<file path="src/rtl/division_op_fifo.sv">
// Synchronous in-order FIFO with occupancy count. A pop on a non-empty FIFO frees
// its slot in the same cycle, so a concurrent push is accepted even when full.
module division_op_fifo #(
   parameter int WIDTH = 16,
   parameter int DEPTH = 8
) (
   input  logic                       clk,
   input  logic                       reset,
   input  logic                       push_i,
   input  logic                       pop_i,
   input  logic [WIDTH-1:0]           wdata_i,
   output logic [WIDTH-1:0]           rdata_o,
   output logic                       full_o,
   output logic                       empty_o,
   output logic [$clog2(DEPTH):0]     count_o
);

   localparam int PTR_W = $clog2(DEPTH);
   localparam int CNT_W = PTR_W + 1;

   logic [WIDTH-1:0] mem_q [DEPTH];
   logic [PTR_W-1:0] wr_ptr_q, wr_ptr_d;
   logic [PTR_W-1:0] rd_ptr_q, rd_ptr_d;
   logic [CNT_W-1:0] count_q, count_d;
   logic             do_push, do_pop;

   assign empty_o = (count_q == '0);
   assign full_o  = (count_q == CNT_W'(DEPTH));
   assign count_o = count_q;
   assign rdata_o = mem_q[rd_ptr_q];

   assign do_pop  = pop_i && !empty_o;
   assign do_push = push_i && (!full_o || do_pop);

   always_comb begin
      wr_ptr_d = wr_ptr_q;
      rd_ptr_d = rd_ptr_q;
      count_d  = count_q;
      if (do_push) wr_ptr_d = wr_ptr_q + PTR_W'(1);
      if (do_pop)  rd_ptr_d = rd_ptr_q + PTR_W'(1);
      case ({do_push, do_pop})
         2'b10:   count_d = count_q + CNT_W'(1);
         2'b01:   count_d = count_q - CNT_W'(1);
         default: count_d = count_q;
      endcase
   end

   always_ff @(posedge clk) begin
      if (reset) begin
         wr_ptr_q <= '0;
         rd_ptr_q <= '0;
         count_q  <= '0;
      end else begin
         wr_ptr_q <= wr_ptr_d;
         rd_ptr_q <= rd_ptr_d;
         count_q  <= count_d;
      end
   end

   // Storage needs no reset: only slots between the pointers are ever read.
   always_ff @(posedge clk) begin
      if (do_push) mem_q[wr_ptr_q] <= wdata_i;
   end

endmodule

</file>
<file path="config.mk">
export PLATFORM = ihp-sg13g2
export DESIGN_NAME = division_op_fifo
export DESIGN_NICKNAME = d
export VERILOG_FILES = /design/src/rtl/division_op_fifo.sv
export SDC_FILE = /design/constraint.sdc
export NUM_CORES = 1
export LEC_CHECK = 0
export BUFFER_PORTS_ARGS = -buffer_cell sg13g2_buf_2
export CORE_MARGIN = 24
export CORE_UTILIZATION = 55
export CTS_CLUSTER_SIZE = 5
export DETAILED_ROUTE_END_ITERATION = 8
export HOLD_SLACK_MARGIN = 0.02
export PLACE_DENSITY_LB_ADDON = 0.2
export SLEW_MARGIN = 20
export SYNTH_ARGS = -nofsm -noshare
export SYNTH_HDL_FRONTEND = slang
export SYNTH_SLANG_ARGS = --single-unit
</file>
<file path="constraint.sdc">
create_clock -name clk -period 2.09 [get_ports clk]
set_input_delay 0.418 -clock clk [delete_from_list [all_inputs] [get_ports clk]]
set_output_delay 0.418 -clock clk [all_outputs]
set_load 0.02 [all_outputs]
</file>
==> results of run 1 <==
==> power by group through the flow <==
stage                     combinational [mW]  clock [mW]  sequential [mW]
after floorplan                        0.739           0             4.46
after global placement                 0.870           0             4.53
after detailed placement               0.887           0             4.54
after CTS                              0.898        3.27             4.52
after global routing                   0.968        3.41             4.55
final                                  0.887        3.25             4.51
==> cells by family after synthesis <==
kind of cell	count (synthesis)	share of synthesized area, %
xor gates and xnor gates	8	0.950
other	1	0.0594
DFF	141	56.5
muxes	176	31.4
AOI/OAI and AO/OA	15	1.31
buffers and inverters	59	6.59
and+or+nand+nor	41	3.22
==> worst max path at each step <==
| stage | from | endpoint | slack (ns) | depth (start not counted) |
|---|---|---|---|---|
| 2_1_floorplan | register | rdata_o[0] | 0.70 | 4 |
| 3_3_place_gp | pop_i | mem_q[4][5]$_DFFE_PP_ | 0.51 | 6 |
| 3_5_place_dp | pop_i | mem_q[0][8]$_DFFE_PP_ | 0.49 | 6 |
| 4_1_cts | register | rdata_o[14] | 0.10 | 4 |
| 5_1_grt | register | rdata_o[14] | 0.04 | 4 |
| 6_report | register | rdata_o[14] | 0.12 | 4 |
==> layer usage <==
| metal | GRT usage [%] | routed length [um] |
|---|---|---|
| Metal3 | 10.8 | 8450 |
| Metal2 | 16.9 | 10600 |
| Metal5 | 0 | 0 |
| Metal4 | 0 | 152 |
==> critical path, delay by kind of cell (launching register included) <==
| family | cells | cell delay [ns] |
|---|---|---|
| muxes | 2 | 0.43 |
| buffers and inverters | 2 | 0.41 |
| DFF | 1 | 0.35 |
==> final cells by class <==
cell class | instances | area share, %
multi-input cells | 240 | 30.7
repair buffers | 72 | 4.17
clock buffers | 49 | 10.3
inverters | 7 | 0.260
flip-flops and latches | 141 | 47.1
tie cells | 141 | 6.98
clock inverters | 13 | 0.483
==> layout by cell type (no fill, tap or decap), drive strengths merged <==
cell type	n
xor2	2
or3	2
o21ai	4
nand2	5
nor3	3
a21o	2
nand4	1
a221oi	2
nor2	10
nand2b	2
and2	3
inv	20
nor2b	3
and4	1
a21oi	7
xnor2	6
nand3	2
dfrbpq	141
mux2	144
buf	121
or4	1
nor4	4
mux4	32
or2	1
nand3b	3
tiehi	141
==> per-stage QoR <==
stage,setup WS [ns],hold WS [ns]
after floorplan,0.703,0.293
after global placement,0.506,0.308
after detailed placement,0.490,0.309
after CTS,0.103,0.181
after global routing,0.0435,0.176
final,0.122,0.192
==> registers in the layout, summed over array words and instances (netlist names), named ones only <==
register  flops
mem_q       128
count_o       4
rd_ptr_q      3
wr_ptr_q      3
==> results.toml, run 1 <==
[logic_synthesis]
synth_area_leaders = "dfrbpq_1, mux2_1, mux4_1"
ys_ff_latch = 141
synth.distinct_cells = 33
synth_cells = 441
avgSynthCellArea_sq_um = 27.7
synth_top_area_share_pct = 56.5
dominantRegCellSynth = "dfrbpq_1"
yosysTopAreaCell = "dfrbpq_1"
synth.most_common_cell = "mux2_1"
ys_seq_area_share_pct = 56.5
synth_common_cells = "mux2_1, dfrbpq_1, mux4_1, buf_1, buf_8"
yosys_warnings = 1
synthesis.area_sq_um = 12200

[worst_setup_path]
crit_path_max_fanout = 8
critPathArrivalTime_ns = 1.55
reg2reg_from = "count_o[1]$_SDFFE_PP0P_"
crit_path_start_kind = "register"
rrSetupSlack_ns = 0.65
worstRegToRegCells = 5
r2r-end = "mem_q[1][13]$_DFFE_PP_"
worstPathCellList = "buf_2 -> mux4_1 -> mux2_1 -> buf_2"
cp.required_ns = 1.67
critPathMostFrequentCell = "buf_2"
slowest_delay_ns = 0.35
path_class = "reg -> out"
end_kind = "primary output"
slowest_stage = "dfrbpq_1"

[timing]
min_period_ns = 1.97
hold_viol = 0
slew_violations = 0
rsz0062_at_grt = "false"
fin_crit_sh_pct = 94.2
finClkSkew_ns = 0.00366
clock.fmax_mhz = 508
drv_fanout = 1
worst_pin_slew_ns = 0.390
tns_ns = 0
maxSlewHeadroom_pct = 84.4
setup_violations = 0

[pwr]
comb_power_share_pct = 10.3
power.internal_mw = 7.15
switching_share_pct = 17.2
p_per_area_nw_per_um2 = 590
max-vdd-ir-drop_mv = 10.4
leakage_nw = 532
total_power_mw = 8.64
total_switching_power_mw = 1.49
power_frac_seq_pct = 52.2
clkPwrFrac_pct = 37.6

[floorplan]
dieArea_sq_um = 38800
nWellTaps = 0
core_sq_um = 21400
ioPinCount = 42
row_count = 38
die_h_um = 197
start_util_pct = 57.2
die_w_um = 197

[cells_and_area]
area_delta_synth_final_pct = 19.9
stdcell_count = 663
layout.area.seq_sq_um = 6910
diodes = 0
final_area_sq_um = 14700
drive_gt1_share_pct = 15.2
fill_cells = 916
nets = 672
fin_util_pct = 68.6
multi_input_area_sq_um = 4500

[drt]
wl_per_cell_um = 29.0
drt_iter0_drc = 143
drt_drc_violations_left = 0
vias = 3886
routed_wl_um = 19200
ant_nets = 0
vias_per_cell = 5.86
firstDrtPassIters = 4

[global_routing]
antenna_found_initial = 0
grt_pass1_wl_um = 30000
grt_pass1_vias = 4342
grt_overflow_total = 0
grtUsageTotal_pct = 6.75
grt_max_degree = 17

[clocking]
cts.sinks = 141
cts_tree = "done"
cts_buffers = 49
clk_pin_slew_worst_paths_ns = 0.03
postCtsSetupBuffers = 0
root_buffer = "buf_8"
ctsHoldBuffers = 0
ctsHtreeMaxLevel = 5
cts_buffer_depth = 3
cts_resized = 0
clk_latency_ns = 0.37

[place]
place_area_sq_um = 13100
place_congestion = 0.492
dp_cells = 601
dp_hpwl_um = 13300
port_buffers = 41

[status]
status = "complete, but fails checks"
violations = "max-fanout violations"

[worst_hold_path]
hold_path_startpoint = "reset"
hold_path.class = "in -> reg"
min_to = "wr_ptr_q[0]$_SDFFE_PP0P_"
min_path_cells = 2

[job]
maxCapViolCount = 0
Power figures use the tool's default switching activity.
==> run 2, diff against run 1 <==
Settings changed: GPL_TIMING_DRIVEN from default to 0.
==> run 2 against run 1 <==
The run still ends with max-fanout violations unresolved. Critical path depth is 2 higher. Die area is the same. Clock-buffer cell count stayed put. Cell count increased by 3.2%. Clock skew rose by 0.0089 ns. Register-to-register slack got worse by 0.28 ns. Sequential power barely moved. Sequential share of layout area fell by 1.7 points. Critical path type unchanged.
==> results.toml, run 2 (synthesized netlist as in run 1, its figures left out) <==
[drt]
ant_nets = 0
drt_iter0_drc = 170
firstDrtPassIters = 4
wl_per_cell_um = 30.3
routed_wl_um = 20700
vias = 3948
routed-wl-metal4_um = 123
highest_layer = "Metal4"
wl_metal2_um = 11400
drt_drc_violations_left = 0
wl_metal3_um = 9180
vias_per_cell = 5.77

[timing]
setup_slack_ns = 0.115
drv_fanout = 1
tns_ns = 0
min_period_ns = 1.98
setup_violations = 0
fin_crit_sh_pct = 94.5
rsz0062_at_grt = "false"
hold_viol = 0
maxSlewHeadroom_pct = 84.3
finClkSkew_ns = 0.0125
worst_pin_slew_ns = 0.393
slew_violations = 0
holdWs_ns = 0.234
clock.fmax_mhz = 506

[place]
dp_hpwl_um = 14600
place_congestion = 0.492
port_buffers = 22
dp_slack_ns = 0.169

[pwr]
clkPwrFrac_pct = 37.6
total_switching_power_mw = 1.54
switching_share_pct = 17.6
comb_power_share_pct = 10.9
power_frac_seq_pct = 51.5
p_per_area_nw_per_um2 = 574
max-vdd-ir-drop_mv = 3.80
power.internal_mw = 7.19
leakage_nw = 518

[worst_setup_path]
r2r-end = "mem_q[2][1]$_DFFE_PP_"
critPathArrivalTime_ns = 1.56
rrSetupSlack_ns = 0.37
reg2reg_from = "count_o[2]$_SDFFE_PP0P_"
end_kind = "primary output"
crit_path_max_fanout = 8
worstRegToRegCells = 9
path_class = "reg -> out"
crit_path_start_kind = "register"
cp.required_ns = 1.67

[worst_hold_path]
min_path_cells = 2
hold_path_startpoint = "reset"
hold_path.class = "in -> reg"

[clocking]
cts_tree = "done"
cts_buffer_depth = 3
root_buffer = "buf_8"
postCtsSetupBuffers = 0
ctsHoldBuffers = 0
ctsHtreeMaxLevel = 5
clk_latency_ns = 0.37
cts_buffers = 49
clk_pin_slew_worst_paths_ns = 0.03
cts_resized = 7
cts.sinks = 141

[cells_and_area]
mostFrequentLayoutCell = "mux2_1"
largest_register = "mem_q"
area_delta_synth_final_pct = 24.3
fin_util_pct = 71.1
final_cell_mix = "mux2_1, dfrbpq_1, tiehi"
nets = 693
largest_register_ffs = 128
drive_gt1_share_pct = 15.6
fill_cells = 851
diodes = 0

[global_routing]
grt_pass1_wl_um = 32200
grt_max_degree = 17
grtUsageTotal_pct = 7.37
antenna_found_initial = 0
grt_overflow_total = 0
grt_pass1_vias = 4509

[floorplan]
dieArea_sq_um = 38800
die_h_um = 197
row_count = 38
ioPinCount = 42
core_sq_um = 21400
start_util_pct = 57.2
nWellTaps = 0
die_w_um = 197

[job]
maxCapViolCount = 0

[status]
violations = "max-fanout violations"
status = "complete, but fails checks"
==> run 2: critical path: stages, from the launching register on <==
cell	delay, ns
dfrbpq_1	0.16
buf_1	0.16
buf_2	0.17
buf_4	0.20
mux4_1	0.26
mux2_1	0.12
buf_2	0.10
==> run 2: metal layers <==
layer	global-route usage, %	vias to the layer above
Metal5	0	-
Metal4	0	0
Metal3	11.9	26
Metal2	18.2	1845
Metal1	-	2077
==> run 2: how the worst max path moves through the flow <==
stage | start | to | slack [ns] | cells after the start
after floorplan | register | rdata_o[0] | 0.70 | 4
after global placement | register | rdata_o[15] | 0.47 | 5
after detailed placement | register | rdata_o[2] | 0.17 | 6
after CTS | register | rdata_o[2] | 0.01 | 6
after global routing | register | rdata_o[5] | 0.002 | 6
final | register | rdata_o[6] | 0.11 | 6
==> run 2: metrics by stage <==
step | total power [mW] | area, sq um | instances
after floorplan | 5.20 | 13200 | 581
after global placement | 5.42 | 13400 | 603
after detailed placement | 5.47 | 13600 | 622
after CTS | 8.75 | 15200 | 684
after global routing | 9.02 | 15200 | 684
final | 8.73 | 15200 | 684
==> run 2: final cells by class <==
cell class,instances,area (sq um),area share [%]
Inverter,7,38.1,0.251
Timing Repair Buffer,41,385,2.53
Sequential cell,141,6910,45.5
Tie cell,141,1020,6.73
Clock inverter,13,70.8,0.466
Buffer,52,767,5.05
Clock buffer,49,1500,9.90
Multi-Input combinational cell,240,4500,29.6
==> run 2: power by group through the flow <==
stage / registers (mW) / logic, mW / clock network [mW]
floorplan: 4.46 / 0.739 / 0
global placement: 4.50 / 0.915 / 0
detailed placement: 4.53 / 0.946 / 0
CTS: 4.50 / 0.958 / 3.30
global route: 4.53 / 1.04 / 3.45
finish: 4.50 / 0.950 / 3.28
==> run 3, diff against run 2 <==
Settings changed: GPL_TIMING_DRIVEN 0 to default, REMOVE_ABC_BUFFERS from default to 1.
==> run 3 against run 2 <==
The run still ends with max-fanout violations unresolved. Sequential share of layout area rose by 1.5 points. Die area did not move. Final area shrank 3.2%. Core utilization fell by 2.3 points.
==> results.toml, run 3 (synthesized netlist as in run 1, its figures left out) <==
[status]
status = "complete, but fails checks"
violations = "max-fanout violations"

[clocking]
ctsHoldBuffers = 0
cts_resized = 0
cts_buffers = 49
clk_latency_ns = 0.37
ctsHtreeMaxLevel = 5
cts_tree = "done"
postCtsSetupBuffers = 0
clk_pin_slew_worst_paths_ns = 0.02
root_buffer = "buf_8"
cts.sinks = 141
cts_buffer_depth = 3

[floorplan]
dieArea_sq_um = 38800
core_sq_um = 21400
start_util_pct = 57.2
nWellTaps = 0
ioPinCount = 42
row_count = 38
die_w_um = 197
die_h_um = 197

[global_routing]
grt_pass1_vias = 4178
grt_max_degree = 17
grt_overflow_total = 0
grtUsageTotal_pct = 6.74
grt_pass1_wl_um = 29600
antenna_found_initial = 0

[cells_and_area]
largest_register = "mem_q"
final_cell_mix = "mux2_1, dfrbpq_1, tiehi"
mostFrequentLayoutCell = "mux2_1"
largest_register_ffs = 128
fin_util_pct = 68.8
drive_gt1_share_pct = 15.5
stdcell_count = 665
final_area_sq_um = 14700
area_delta_synth_final_pct = 20.4
nets = 674
diodes = 0

[worst_setup_path]
crit_path_max_fanout = 8
r2r-end = "mem_q[4][12]$_DFFE_PP_"
rrSetupSlack_ns = 0.63
path_class = "reg -> out"
reg2reg_from = "count_o[1]$_SDFFE_PP0P_"
crit_end = "rdata_o[2]"
worstRegToRegCells = 5
end_kind = "primary output"
crit_path_start_kind = "register"
cp.required_ns = 1.67
critPathArrivalTime_ns = 1.50

[drt]
firstDrtPassIters = 4
drt_iter0_drc = 123
wl_per_cell_um = 28.4
ant_nets = 0
vias = 3803
vias_per_cell = 5.72
drt_drc_violations_left = 0
routed_wl_um = 18900

[pwr]
max-vdd-ir-drop_mv = 4.02
power_frac_seq_pct = 52.2
p_per_area_nw_per_um2 = 587
clkPwrFrac_pct = 37.6
power.internal_mw = 7.16
comb_power_share_pct = 10.2
total_switching_power_mw = 1.49
leakage_nw = 538
switching_share_pct = 17.2

[timing]
min_period_ns = 1.92
drv_fanout = 1
maxSlewHeadroom_pct = 85.0
tns_ns = 0
rsz0062_at_grt = "false"
clock.fmax_mhz = 521
setup_violations = 0
fin_crit_sh_pct = 91.9
slew_violations = 0
finClkSkew_ns = 0.0117
holdWs_ns = 0.183
worst_pin_slew_ns = 0.375
hold_viol = 0

[place]
dp_cells = 603
dp_hpwl_um = 13300
place_area_sq_um = 13100
place_congestion = 0.503
port_buffers = 41

[worst_hold_path]
hold_path.class = "in -> reg"

[job]
maxCapViolCount = 0
==> run 3: cell count changes in the layout (fill, tap and decap cells not counted) <==
cell / previous run / this run
buf_16: 19 / 16
buf_8: 50 / 35
buf_2: 31 / 47
buf_4: 4 / 2
buf_1: 38 / 23
==> run 3: worst min path at each step <==
stage / startpoint / to / cells after the start
finish: reset / count_o[1]$_SDFFE_PP0P_ / 2
global route: reset / count_o[1]$_SDFFE_PP0P_ / 2
CTS: reset / count_o[1]$_SDFFE_PP0P_ / 2
detailed placement: mem_q[2][11]$_DFFE_PP_ / mem_q[2][11]$_DFFE_PP_ / 1
global placement: mem_q[1][9]$_DFFE_PP_ / mem_q[1][9]$_DFFE_PP_ / 1
floorplan: rd_ptr_q[2]$_SDFFE_PP0P_ / register / 2
==> run 3: power groups by stage <==
stage / logic [mW] / clock network, mW / registers [mW]
floorplan: 0.665 / 0 / 4.49
global placement: 0.869 / 0 / 4.53
detailed placement: 0.886 / 0 / 4.54
CTS: 0.896 / 3.28 / 4.51
global route: 0.967 / 3.41 / 4.55
finish: 0.885 / 3.25 / 4.51
==> run 3: final cells by class <==
| type | count | area [sq um] |
|---|---|---|
| Tie cell | 141 | 1020 |
| Inverter | 7 | 38.1 |
| Clock buffer | 49 | 1500 |
| Sequential cell | 141 | 6910 |
| Multi-Input combinational cell | 240 | 4500 |
| Timing Repair Buffer | 74 | 670 |
| Clock inverter | 13 | 70.8 |
| Fill cell | 870 | 6660 |
==> run 3: layer usage <==
layer / share of wire (%) / vias to the layer above / track usage, % / wire, um
Metal1: - / 2027 / - / -
Metal2: 54 / 1739 / 17.0 / 10300
Metal3: 45 / 37 / 10.6 / 8410
Metal4: 0.94 / 0 / 0.0909 / 178
Metal5: 0 / - / 0 / 0
==> run 3: through the flow <==
| step | total power, mW | setup WS, ns |
|---|---|---|
| 2_1_floorplan | 5.15 | 0.0297 |
| 3_3_place_gp | 5.40 | 0.507 |
| 3_5_place_dp | 5.43 | 0.454 |
| 4_1_cts | 8.69 | 0.138 |
| 5_1_grt | 8.93 | 0.0890 |
| 6_report | 8.64 | 0.169 |
==> run 3: critical path, cell delays in order (launching register included) <==
cell and delay (ns):
dfrbpq_1 0.37, buf_4 0.27, mux4_1 0.27, mux2_1 0.12
buf_2 0.10
